[src/rtl/sm83_sequencer_if.sv]
// Handshake bundle between the SM83 instruction decoder/control and the T/M-cycle sequencer.
// The master drives the decode results and the enables; the slave (sequencer) returns the timing.
interface sm83_sequencer_if;
    logic       ce;
    logic [2:0] mcyc_base;
    logic [2:0] mcyc_taken;
    logic       is_cond;
    logic       cond_true;
    logic       is_prefix_cb;
    logic       is_halt;
    logic       is_stop;
    logic       is_alu_class;
    logic       irq;
    logic       ime;
    logic       wake;

    logic [1:0] t_cycle;
    logic [2:0] m_cycle;
    logic       last_m;
    logic       opcode_ld;
    logic       pc_inc;
    logic       bank_cb;
    logic       in_halt;
    logic       in_alu;
    logic       int_active;
    logic       int_ack;
    logic       stopped;

    modport master (
        output ce, mcyc_base, mcyc_taken, is_cond, cond_true, is_prefix_cb,
               is_halt, is_stop, is_alu_class, irq, ime, wake,
        input  t_cycle, m_cycle, last_m, opcode_ld, pc_inc, bank_cb,
               in_halt, in_alu, int_active, int_ack, stopped
    );

    modport slave (
        input  ce, mcyc_base, mcyc_taken, is_cond, cond_true, is_prefix_cb,
               is_halt, is_stop, is_alu_class, irq, ime, wake,
        output t_cycle, m_cycle, last_m, opcode_ld, pc_inc, bank_cb,
               in_halt, in_alu, int_active, int_ack, stopped
    );
endinterface

[src/rtl/sm83_sequencer.sv]
// SM83 T-cycle/M-cycle sequencer with RUN/HALT/STOP/INT states and interrupt dispatch.
// Optional: define SM83_HALT_BUG_EN to reproduce the HALT bug (skipped PC increment).
module sm83_sequencer (
    input  logic            clk,
    input  logic            reset,
    sm83_sequencer_if.slave bus
);
    typedef enum logic [1:0] {ST_RUN, ST_HALT, ST_STOP, ST_INT} state_t;

`ifdef SM83_HALT_BUG_EN
    localparam logic HALT_BUG_PC_INC = 1'b0;
`else
    localparam logic HALT_BUG_PC_INC = 1'b1;
`endif

    state_t     state_q;
    logic [1:0] t_q;
    logic [2:0] m_q;
    logic       boot_q;
    logic       bank_cb_q;
    logic       opcode_ld_q;
    logic       pc_inc_q;
    logic       int_ack_q;

    logic [2:0] len;
    logic [2:0] len_m1;
    logic       last_m;
    logic       take_int;
    logic       halt_irq_pending;

    always_comb begin
        len    = (bus.is_cond && bus.cond_true) ? bus.mcyc_taken : bus.mcyc_base;
        len_m1 = (len == 3'd0) ? 3'd0 : len - 3'd1;
    end

    assign last_m           = (m_q == len_m1);
    assign take_int         = bus.irq && bus.ime && !bus.is_prefix_cb && !bank_cb_q;
    // HALT with IME clear and an interrupt already pending never sleeps.
    assign halt_irq_pending = bus.is_halt && !bus.ime && bus.irq;

    always_ff @(posedge clk or posedge reset) begin
        if (reset) begin
            state_q     <= ST_RUN;
            t_q         <= 2'd0;
            m_q         <= 3'd0;
            boot_q      <= 1'b1;
            bank_cb_q   <= 1'b0;
            opcode_ld_q <= 1'b0;
            pc_inc_q    <= 1'b0;
            int_ack_q   <= 1'b0;
        end else if (bus.ce) begin
            opcode_ld_q <= 1'b0;
            pc_inc_q    <= 1'b0;
            int_ack_q   <= 1'b0;
            case (state_q)
                ST_RUN: begin
                    t_q <= t_q + 2'd1;
                    if (t_q == 2'd3) begin
                        if (boot_q) begin
                            // First M-cycle after reset only fetches; PC already points at the opcode.
                            boot_q      <= 1'b0;
                            m_q         <= 3'd0;
                            opcode_ld_q <= 1'b1;
                            bank_cb_q   <= 1'b0;
                        end else if (last_m) begin
                            m_q <= 3'd0;
                            if (take_int) begin
                                state_q <= ST_INT;
                            end else if (bus.is_halt && !halt_irq_pending) begin
                                state_q <= ST_HALT;
                            end else if (bus.is_stop && !bus.is_halt) begin
                                state_q <= ST_STOP;
                            end else begin
                                opcode_ld_q <= 1'b1;
                                pc_inc_q    <= halt_irq_pending ? HALT_BUG_PC_INC : 1'b1;
                                bank_cb_q   <= bus.is_prefix_cb;
                            end
                        end else begin
                            m_q <= m_q + 3'd1;
                        end
                    end
                end
                ST_HALT: begin
                    t_q <= t_q + 2'd1;
                    if (t_q == 2'd3 && bus.irq) begin
                        if (bus.ime) begin
                            state_q <= ST_INT;
                        end else begin
                            state_q     <= ST_RUN;
                            opcode_ld_q <= 1'b1;
                            pc_inc_q    <= 1'b1;
                            bank_cb_q   <= 1'b0;
                        end
                    end
                end
                ST_STOP: begin
                    if (bus.wake) begin
                        state_q <= ST_RUN;
                        t_q     <= 2'd0;
                        m_q     <= 3'd0;
                    end
                end
                ST_INT: begin
                    t_q <= t_q + 2'd1;
                    if (t_q == 2'd3) begin
                        if (m_q == 3'd3) begin
                            int_ack_q <= 1'b1;
                        end
                        if (m_q == 3'd4) begin
                            state_q     <= ST_RUN;
                            m_q         <= 3'd0;
                            opcode_ld_q <= 1'b1;
                            pc_inc_q    <= 1'b1;
                            bank_cb_q   <= 1'b0;
                        end else begin
                            m_q <= m_q + 3'd1;
                        end
                    end
                end
                default: state_q <= ST_RUN;
            endcase
        end
    end

    assign bus.t_cycle    = t_q;
    assign bus.m_cycle    = m_q;
    assign bus.last_m     = last_m;
    assign bus.opcode_ld  = opcode_ld_q;
    assign bus.pc_inc     = pc_inc_q;
    assign bus.bank_cb    = bank_cb_q;
    assign bus.in_halt    = (state_q == ST_HALT);
    assign bus.in_alu     = bus.is_alu_class && last_m && (state_q == ST_RUN);
    assign bus.int_active = (state_q == ST_INT);
    assign bus.int_ack    = int_ack_q;
    assign bus.stopped    = (state_q == ST_STOP);
endmodule

[src/flat_wrapper.sv]
// flat-port wrapper written by rule: the top's interface ports become plain ports
module sm83_sequencer_flat 
  (clk, reset, bus_ce, bus_mcyc_base, bus_mcyc_taken, bus_is_cond, bus_cond_true, bus_is_prefix_cb, bus_is_halt, bus_is_stop, bus_is_alu_class, bus_irq, bus_ime, bus_wake, bus_t_cycle, bus_m_cycle, bus_last_m, bus_opcode_ld, bus_pc_inc, bus_bank_cb, bus_in_halt, bus_in_alu, bus_int_active, bus_int_ack, bus_stopped);
  sm83_sequencer_if bus_i ();
  input  logic clk;
  input  logic reset;
  input wire logic [$bits(bus_i.ce)-1:0] bus_ce;
  input wire logic [$bits(bus_i.mcyc_base)-1:0] bus_mcyc_base;
  input wire logic [$bits(bus_i.mcyc_taken)-1:0] bus_mcyc_taken;
  input wire logic [$bits(bus_i.is_cond)-1:0] bus_is_cond;
  input wire logic [$bits(bus_i.cond_true)-1:0] bus_cond_true;
  input wire logic [$bits(bus_i.is_prefix_cb)-1:0] bus_is_prefix_cb;
  input wire logic [$bits(bus_i.is_halt)-1:0] bus_is_halt;
  input wire logic [$bits(bus_i.is_stop)-1:0] bus_is_stop;
  input wire logic [$bits(bus_i.is_alu_class)-1:0] bus_is_alu_class;
  input wire logic [$bits(bus_i.irq)-1:0] bus_irq;
  input wire logic [$bits(bus_i.ime)-1:0] bus_ime;
  input wire logic [$bits(bus_i.wake)-1:0] bus_wake;
  output wire logic [$bits(bus_i.t_cycle)-1:0] bus_t_cycle;
  output wire logic [$bits(bus_i.m_cycle)-1:0] bus_m_cycle;
  output wire logic [$bits(bus_i.last_m)-1:0] bus_last_m;
  output wire logic [$bits(bus_i.opcode_ld)-1:0] bus_opcode_ld;
  output wire logic [$bits(bus_i.pc_inc)-1:0] bus_pc_inc;
  output wire logic [$bits(bus_i.bank_cb)-1:0] bus_bank_cb;
  output wire logic [$bits(bus_i.in_halt)-1:0] bus_in_halt;
  output wire logic [$bits(bus_i.in_alu)-1:0] bus_in_alu;
  output wire logic [$bits(bus_i.int_active)-1:0] bus_int_active;
  output wire logic [$bits(bus_i.int_ack)-1:0] bus_int_ack;
  output wire logic [$bits(bus_i.stopped)-1:0] bus_stopped;
  assign bus_i.ce = bus_ce;
  assign bus_i.mcyc_base = bus_mcyc_base;
  assign bus_i.mcyc_taken = bus_mcyc_taken;
  assign bus_i.is_cond = bus_is_cond;
  assign bus_i.cond_true = bus_cond_true;
  assign bus_i.is_prefix_cb = bus_is_prefix_cb;
  assign bus_i.is_halt = bus_is_halt;
  assign bus_i.is_stop = bus_is_stop;
  assign bus_i.is_alu_class = bus_is_alu_class;
  assign bus_i.irq = bus_irq;
  assign bus_i.ime = bus_ime;
  assign bus_i.wake = bus_wake;
  assign bus_t_cycle = bus_i.t_cycle;
  assign bus_m_cycle = bus_i.m_cycle;
  assign bus_last_m = bus_i.last_m;
  assign bus_opcode_ld = bus_i.opcode_ld;
  assign bus_pc_inc = bus_i.pc_inc;
  assign bus_bank_cb = bus_i.bank_cb;
  assign bus_in_halt = bus_i.in_halt;
  assign bus_in_alu = bus_i.in_alu;
  assign bus_int_active = bus_i.int_active;
  assign bus_int_ack = bus_i.int_ack;
  assign bus_stopped = bus_i.stopped;
  sm83_sequencer u_core (.clk(clk), .reset(reset), .bus(bus_i));
endmodule
[config.mk]
export PLATFORM = asap7
export DESIGN_NAME = sm83_sequencer_flat
export DESIGN_NICKNAME = d
export VERILOG_FILES = /design/src/rtl/sm83_sequencer_if.sv /design/src/rtl/sm83_sequencer.sv /design/src/flat_wrapper.sv
export SDC_FILE = /design/constraint.sdc
export NUM_CORES = 1
export LEC_CHECK = 0
export BUFFER_PORTS_ARGS = -buffer_cell BUFx2_ASAP7_75t_R
export CORE_ASPECT_RATIO = 0.6
export CORE_MARGIN = 0.5
export CORE_UTILIZATION = 50
export CORNER = WC
export DETAILED_ROUTE_END_ITERATION = 7
export PLACE_DENSITY = 0.78
export SYNTH_ARGS = -nofsm -noshare
export SYNTH_HDL_FRONTEND = slang
export SYNTH_SLANG_ARGS = --single-unit
[constraint.sdc]
# times in ps, capacitances in fF
create_clock -name clk -period 490 [get_ports clk]
set_input_delay 49 -clock clk [delete_from_list [all_inputs] [get_ports clk]]
set_output_delay 49 -clock clk [all_outputs]
set_load 3 [all_outputs]
==> results of run 1 <==
per-stage QoR:
step                cells  hold WS [ps]  util [%]  total power [uW]  setup slack [ps]
global placement      227          98.2      61.4               103              42.5
floorplan             164          60.5         -              91.8              68.2
global route          245          21.6      65.9               131             -5.67
CTS                   237          22.0      64.2               124              2.56
detailed placement    227           100      61.4               105              41.8
finish                245          20.9      65.9               127              6.45
cell usage after synthesis, drive strengths merged, types with 2 or more instances:
cell type / count
AND2: 10
AND3: 5
AND4: 6
AND5: 3
AO21: 15
AO211: 2
AO221: 2
AO31: 3
AOI21: 5
AOI22: 2
AOI221: 2
BUF: 6
DFFASRHQN: 12
INV: 25
NAND2: 11
NAND3: 3
NOR2: 7
OA21: 6
OA211: 5
OAI21: 4
OR3: 10
OR4: 2
XNOR2: 2
metal layers:
metal  vias up  global-route usage (%)
M7           -                       0
M6           0                       0
M5           0                    2.71
M4          21                    3.82
M3         122                    19.8
M2         894                    27.0
M1         647                       -
placed cells by master (no fill, tap or decap), drive strengths merged, types with 2 or more instances in the layout:
cell type  instances
AND2              10
AOI21              5
INV               25
BUF               53
NAND2             11
AND5               3
AND4               6
TIEHI             12
AO21              15
OA211              5
XNOR2              2
AO31               3
OA21               6
AO211              2
AOI221             2
NAND3              3
OAI21              4
NOR2               7
AND3               5
OR3               10
OR4                2
DFFASRHQN         12
AO221              2
AOI22              2
power by group:
group          leakage (uW)  switching (uW)  internal [uW]
clock network       0.00613            8.26           10.2
registers            0.0257            8.68           24.8
logic                 0.263            41.5           33.4
total                 0.295            58.4           68.4
worst max path at each step:
stage                          to                   from
6_report               bus_in_alu  u_core.bus.m_cycle[1]
3_5_place_dp   u_core.bus.bank_cb      u_core.state_q[0]
3_3_place_gp   u_core.bus.bank_cb      u_core.state_q[0]
4_1_cts                bus_in_alu  u_core.bus.m_cycle[0]
5_1_grt                bus_in_alu  u_core.bus.m_cycle[1]
2_1_floorplan   u_core.state_q[0]  u_core.bus.m_cycle[1]
cell type report:
type                    count  area (um^2)  share of cell area (%)
tie cells                  12        0.525                    2.18
flip-flops and latches     12         4.55                    18.9
inverters                  25         1.39                    5.76
repair buffers             49         3.82                    15.9
well taps                  34        0.991                    4.13
multi-input cells         109         12.4                    51.5
clock buffers               4        0.394                    1.64
kinds of logic after synthesis:
group	Yosys count	share of synthesized area (%)
xor gates and xnor gates	2	1.67
and+or+nand+nor	58	29.9
AOI/OAI and AO/OA	49	32.5
buffers and inverters	31	12.1
DFF	12	23.7
other	1	0.228
state kept, by name, indices dropped and copies added (netlist names):
register              flops
u_core.bus.opcode_ld      1
u_core.bus.m_cycle        3
u_core.bus.pc_inc         1
u_core.bus.bank_cb        1
u_core.boot_q             1
u_core.bus.t_cycle        2
u_core.bus.int_ack        1
u_core.state_q            2
timing repair:
action                     CTS  global route
setup buffers                6             8
cloned                       0             0
setup endpoints to repair    2             1
gates resized for setup      1             1
pin swaps                    0             5
==> flow_summary.yaml, run 1 <==
critical_path:
  critPathArrivalTime_ps: 435
  worst-r2r-setup-slack_ps: 12
  cp-end-kind: "primary output"
  crit_required_ps: 441
  rr_worst_depth: 8
  r2r-end: "u_core.state_q[0]"
  crit_type: "reg -> out"
  slowest_stage: "DFFASRHQNx1"
  path_buf_inv: 3
  cp_cell_sequence: "BUFx6f -> INVx11 -> XNOR2x2 -> OA21x2 -> NAND2x2 -> AND4x1 -> BUFx3"
  cp_max_fo: 5
  crit_cells: 7
  worst_setup_path_start_kind: "flop"
  critical-path-top-delay-family: "flip-flops"
  max_stage_delay_ps: 111
  r2r-start: "u_core.bus.m_cycle[0]"
synthesis:
  synthTopCellsByArea: "DFFASRHQNx1 24%, AO21x1 6.4%, OR3x1 4.6%, INVx1 4.3%, AND2x2 4.1%"
  synth_seq_cells: 12
  syn_area_um2: 19.2
  synth_top_flop_cell: "DFFASRHQNx1"
  synth_top_cell_by_area: "DFFASRHQNx1"
  ys_async_sr_fraction_pct: 100
  syn_inst: 153
  yosysWarnings: 1
  netlist.area_leader.share_pct: 23.7
  yosysSeqAreaShare_pct: 23.7
  syn_area_per_cell_um2: 0.126
  yosysUniqueCellTypes: 40
floorplanning:
  core-area_um2: 36.4
  io_pins: 32
  fp.dieW_um: 9.00
  start_util_pct: 52.7
  die_area_um2: 52.2
  die_y_um: 5.80
  std_cell_rows: 17
drt:
  wl_um: 444
  wl_m4_um: 47
  route.m3.wl_um: 210
  antenna_left: 0
  wl_per_cell_um: 1.81
  vias_per_cell: 6.87
  drtIter0Drc: 38
  m2Wirelength_um: 174
  drc_errors: 0
  drt_first_pass_iters: 4
  num_vias: 1684
  top_layer_used: "M5"
timing:
  relSlewSlack_pct: 46.8
  setup_violations: 0
  drv_slew: 0
  rsz0062_at_grt: "yes"
  fin_setup_tns_ps: 0
  clock_skew_ps: 4.77
  min_period_ps: 484
  achievable-frequency_mhz: 2070
  worst_slew_pin_slew_ps: 170
  period_share_pct: 98.7
  hold_viol_final: 0
clock_network:
  ctsRootBufferMaster: "BUFx2"
  cts_tree: "built"
  htree_num_levels: 1
  path_clk_slew_ps: 38
  clkLatencyLatePin_ps: 63
  numCtsBuffers: 3
  hold_buffers: 0
  cts_sinks: 12
  clock_path_buffers: 2
final_layout:
  final_area_um2: 24.0
  fill_cells: 205
  antenna_cells: 0
  syn_to_final_growth_pct: 25.0
  layout.nets: 230
  drive_gt1_share_pct: 45.5
power_and_ir_drop:
  power.density_nw_per_um2: 5290
  leakage_uw: 0.295
  max-vdd-ir-drop_mv: 2.00
global_routing:
  grt_pass1_vias: 1571
  grt_pass1_wl_um: 700
  overflow: 0
  track_usage_pct: 10.8
  grt_max_degree: 13
placement:
  dpl.hpwl_um: 342
  portBuffers: 31
  place_area_um2: 22.4
  gp_congestion: 0.503
status:
  outcome: "finished clean"
job:
  drv_cap: 0
worst_hold_path:
  hold_path_class: "in -> async"
Power figures use the tool's default switching activity.
==> run 2: changes to the inputs <==
ABC_AREA = 1   (was default)
PLACE_DENSITY = 0.79   (was 0.78)
SLEW_MARGIN = 10   (was default)
==> run 2 against run 1 <==
  * Global-route usage down 1.7 points
  * Clock power is essentially flat
  * Wire length is 26% lower
  * Critical path type unchanged
  * Critical endpoint unchanged
  * Highest routed layer unchanged
==> flow_summary.yaml, run 2 <==
status:
  outcome: "finished clean"
final_layout:
  layout_common_cells: "36 x BUFx2, 25 x INVx1"
  stdcell_count: 225
  antenna_cells: 0
  final_area_um2: 21.5
  fill_cells: 187
  mostFrequentLayoutCell: "BUFx2"
  largest_reg_flops: 3
  syn_to_final_growth_pct: 19.1
  drive_gt1_share_pct: 40.8
  layout.nets: 210
critical_path:
  crit_required_ps: 441
  critPathArrivalTime_ps: 412
  cp-end-kind: "primary output"
  rr_worst_depth: 8
  worst_setup_path_start_kind: "flop"
  cp_max_fo: 6
  crit_type: "reg -> out"
  max_stage_delay_ps: 126
  cp_cell_sequence: "INVx1 -> XOR2x2 -> NAND2x2 -> NOR2x2 -> AND3x2 -> BUFx2"
  slowest_stage: "DFFASRHQNx1"
drt:
  antenna_left: 0
  wl_um: 327
  drtIter0Drc: 43
  drt_first_pass_iters: 2
  wl_per_cell_um: 1.45
  num_vias: 1360
  drc_errors: 0
  vias_per_cell: 6.04
placement:
  placedCellCount: 221
  gp_congestion: 0.508
  pre_cts_ws_ps: 51.9
  portBuffers: 31
  dpl.hpwl_um: 281
  place_area_um2: 21.1
timing:
  worst_slew_pin_slew_ps: 174
  hold_viol_final: 0
  clock_skew_ps: 5.08
  relSlewSlack_pct: 45.6
  setup_violations: 0
  fin_setup_tns_ps: 0
  period_share_pct: 94.2
  achievable-frequency_mhz: 2170
  min_period_ps: 461
  fin_ws_ps: 28.6
  drv_slew: 0
  rsz0062_at_grt: "no"
synthesis:
  yosysUniqueCellTypes: 29
  synthTopCellsByArea: "DFFASRHQNx1 25%, OAI21x1 7.8%, NAND2x2 6.5%, AOI21x1 6.5%, XOR2x2 6.2%"
  yosysSeqAreaShare_pct: 25.2
  synthMostInstantiatedCell: "INVx1"
  netlist.area_leader.share_pct: 25.2
  syn_area_per_cell_um2: 0.121
  yosysWarnings: 1
  synth_top_flop_cell: "DFFASRHQNx1"
  synth_seq_cells: 12
  syn_inst: 149
  ys_async_sr_fraction_pct: 100
  syn_area_um2: 18.0
  netlist_top_cells_count: "25 x INVx1, 12 x DFFASRHQNx1, 12 x NAND2x1, 12 x OAI21x1, 10 x AOI21x1"
  synth_top_cell_by_area: "DFFASRHQNx1"
global_routing:
  grt_max_degree: 13
  track_usage_pct: 9.12
  overflow: 0
  grt_pass1_vias: 1282
  grt_pass1_wl_um: 558
clock_network:
  clock_path_buffers: 2
  cts_tree: "built"
  cts_sinks: 12
  htree_num_levels: 1
  path_clk_slew_ps: 38
  cts_resized: 0
  clkLatencyLatePin_ps: 62
  hold_buffers: 0
  cts_setup_buffers: 0
  ctsRootBufferMaster: "BUFx2"
  numCtsBuffers: 3
floorplanning:
  std_cell_rows: 17
  die_area_um2: 49.4
  core-area_um2: 35.2
  start_util_pct: 51.2
  io_pins: 32
  die_y_um: 5.65
  fp.dieW_um: 8.75
worst_hold_path:
  hold_path_class: "in -> reg"
  worstHoldPathCells: 2
power_and_ir_drop:
  power.density_nw_per_um2: 8420
  leakage_uw: 0.218
  power_uw: 181
  max-vdd-ir-drop_mv: 2.09
job:
  drv_cap: 0
## run 2: changes by cell type after synthesis, sizes merged, moves of 6 or more
cell   change
AO21      -12
INV        +9
NAND2      +9
OAI21      +8
XOR2       +7
AND4       -6
## run 2: report_power, final
group          internal (uW)  total [uW]  switching, uW
Combinational           50.8         123           71.9
Clock                   10.2        18.3           8.03
Sequential              30.5        39.5           8.97
Total                   91.6         181           88.9
## run 2: cell type report
type                       instances  area (um^2)  share of cell area (%)
tap                               34        0.991                    4.62
inverter                          34         1.74                    8.08
multi-input combinational         96         10.9                    50.6
clock buffer                       4        0.394                    1.83
sequential                        12         4.55                    21.2
timing repair buffer              33         2.41                    11.2
tie                               12        0.525                    2.45
## run 2: metrics by stage
stage / util (%) / hold WS (ps)
global placement: 59.9 / 81.2
finish: 61.0 / 11.5
CTS: 61.0 / 12.1
global route: 61.0 / 13.2
detailed placement: 59.9 / 82.3
floorplan: - / 60.5
## run 2: routing by layer
metal | GRT usage, % | share of wire [%] | wire, um
M2 | 21.1 | 41 | 133
M3 | 18.3 | 46 | 150
M4 | 3.73 | 11 | 36
M5 | 1.08 | 2.1 | 7
M6 | 0 | 0 | 0
M7 | 0 | 0 | 0
## run 2: path summary, 6_finish.rpt
kind / start / to / slack [ps]
max in group asynchronous: reset / u_core.boot_q / 384
worst min-delay path: bus_ce / u_core.bus.opcode_ld / 12
worst max register to register: u_core.bus.t_cycle[0] / u_core.bus.m_cycle[1] / 72
worst min register to register: u_core.bus.opcode_ld / u_core.bus.opcode_ld / 82
min in group asynchronous: reset / u_core.bus.m_cycle[1] / 23
worst max-delay path: u_core.bus.m_cycle[0] / bus_in_alu / 29
## run 2: logic make-up (layout without fill, tap and decap cells)
logic type / Yosys count / count (layout) / synth area share (%)
simple gates: 55 / 55 / 32.4
buf+inv: 40 / 71 / 14.2
compound gates: 34 / 34 / 21.6
flops: 12 / 12 / 25.2
xor+xnor: 7 / 7 / 6.23
other cells: 1 / 12 / 0.243
## run 2: critical path, delay by kind of cell, from the launching register on
| kind | cells | cell delay [ps] |
|---|---|---|
| buf+inv | 2 | 82 |
| flops | 1 | 126 |
| simple gates | 3 | 77 |
| xor+xnor | 1 | 65 |
==> run 3: changes to the inputs <==
CORE_UTILIZATION = 55   (was 50)
PLACE_DENSITY = 0.85   (was 0.79)
==> run 3 against run 2 <==
  * Sequential share of layout area is 0.058 points higher
  * Cell count is 0.89% lower
  * Critical path depth stayed put
  * Total power is 0.26% lower
  * Maximum frequency is 0.57% higher
  * Utilization is 6.5 points higher
  * First-iteration DRC count is 79% lower
  * Register-to-register slack better by 3 ps
  * Clock-buffer cell count stayed put
  * Wire length is 3.1% higher
  * Largest cell class unchanged
==> flow_summary.yaml, run 3 (same netlist as run 2, synthesis figures left out) <==
global_routing:
  busiest_layer: "M2"
  grt_max_degree: 13
  use_m3_pct: 20.6
  grt_pass1_wl_um: 576
  track_usage_pct: 10.4
  grtUsagem4_pct: 4.69
  overflow: 0
  grt_pass1_vias: 1358
  use_m2_pct: 22.8
timing:
  fin_ws_ps: 31.2
  relSlewSlack_pct: 46.7
  hold_viol_final: 0
  worst_slew_pin_slew_ps: 171
  rsz0062_at_grt: "no"
  fin_setup_tns_ps: 0
  clock_skew_ps: 5.29
  period_share_pct: 93.6
  achievable-frequency_mhz: 2180
  min_period_ps: 459
  drv_slew: 0
  setup_violations: 0
drt:
  m2Wirelength_um: 122
  drc_errors: 0
  antenna_left: 0
  num_vias: 1357
  wl_per_cell_um: 1.51
  route.m3.wl_um: 161
  drt_first_pass_iters: 3
  wl_m4_um: 42
  wl_um: 337
  drtIter0Drc: 9
  vias_per_cell: 6.09
placement:
  dpl.hpwl_um: 291
  portBuffers: 31
  pre_cts_ws_ps: 52.4
  gp_congestion: 0.481
critical_path:
  worst_setup_path_start_kind: "flop"
  critPathArrivalTime_ps: 410
  r2r-end: "u_core.bus.m_cycle[1]"
  rr_worst_depth: 8
  worst-r2r-setup-slack_ps: 75
  r2r-start: "u_core.bus.t_cycle[0]"
  crit_type: "reg -> out"
  cp_max_fo: 6
  cp-end-kind: "primary output"
  crit_required_ps: 441
clock_network:
  path_clk_slew_ps: 37
  cts_sinks: 12
  htree_num_levels: 1
  numCtsBuffers: 3
  cts_setup_buffers: 0
  ctsRootBufferMaster: "BUFx2"
  hold_buffers: 0
  cts_tree: "built"
  clkLatencyLatePin_ps: 62
  clock_path_buffers: 2
  cts_resized: 0
worst_hold_path:
  hold_path_class: "in -> reg"
  worstHoldPathCells: 2
  hp-start: "bus_ce"
  holdPathEnd: "u_core.bus.opcode_ld"
floorplanning:
  start_util_pct: 56.8
  io_pins: 32
  std_cell_rows: 16
  core-area_um2: 31.7
  die_y_um: 5.43
  fp.dieW_um: 8.39
  die_area_um2: 45.6
job:
  drv_cap: 0
final_layout:
  antenna_cells: 0
  largest_reg_flops: 3
  layout_common_cells: "36 x BUFx2, 25 x INVx1"
  mostFrequentLayoutCell: "BUFx2"
  syn_to_final_growth_pct: 18.8
  layout.nets: 210
  fill_cells: 168
  drive_gt1_share_pct: 40.8
power_and_ir_drop:
  power_uw: 180
  max-vdd-ir-drop_mv: 2.31
  power.density_nw_per_um2: 8420
  leakage_uw: 0.218
status:
  outcome: "finished clean"
[run 3: cell counts in the layout (fill, tap and decap cells not counted)]
No cell type changed its count.
[run 3: layout make-up]
type | instances | area [um^2] | share of cell area [%]
multi-input cells | 96 | 10.9 | 50.7
flip-flops and latches | 12 | 4.55 | 21.3
repair buffers | 33 | 2.41 | 11.2
inverters | 34 | 1.74 | 8.11
well taps | 32 | 0.933 | 4.36
tie cells | 12 | 0.525 | 2.45
clock buffers | 4 | 0.394 | 1.84
[run 3: power by group]
part / total (uW) / internal [uW] / switching [uW]
clock: 18.1 / 10.2 / 7.85
sequential: 39.4 / 30.5 / 8.85
combinational: 123 / 50.8 / 71.7
total: 180 / 91.6 / 88.4
[run 3: critical path, stage by stage, from the launching register on]
cell,delay [ps]
DFFASRHQNx1,123
INVx1,47
XOR2x2,64
NAND2x2,16
NOR2x2,20
AND3x2,41
BUFx2,35
[run 3: metrics by stage]
stage | utilization [%] | area (um^2) | cells | hold slack [ps]
final | 67.5 | 21.4 | 223 | 13.6
after global routing | 67.5 | 21.4 | 223 | 13.3
after CTS | 67.5 | 21.4 | 223 | 14.0
after detailed placement | 66.2 | 21.0 | 219 | 83.6
after global placement | 66.2 | 21.0 | 219 | 81.1
after floorplan | - | 18.5 | 160 | 60.5
[run 3: routing by layer]
layer / vias up / share of wire, %
M1: 535 / -
M2: 700 / 36
M3: 101 / 48
M4: 21 / 12
M5: 0 / 3.3
M6: 0 / 0
M7: - / 0
[run 3: how the worst max path moves through the flow]
stage	from	endpoint	slack, ps	cells after the start
after floorplan	u_core.state_q[1]	u_core.bus.m_cycle[1]	52	10
after global placement	bus_is_cond	bus_in_alu	62	9
after detailed placement	bus_is_cond	bus_in_alu	52	9
after CTS	u_core.bus.m_cycle[0]	bus_in_alu	30	6
after global routing	u_core.bus.m_cycle[0]	bus_in_alu	13	6
final	u_core.bus.m_cycle[0]	bus_in_alu	31	6
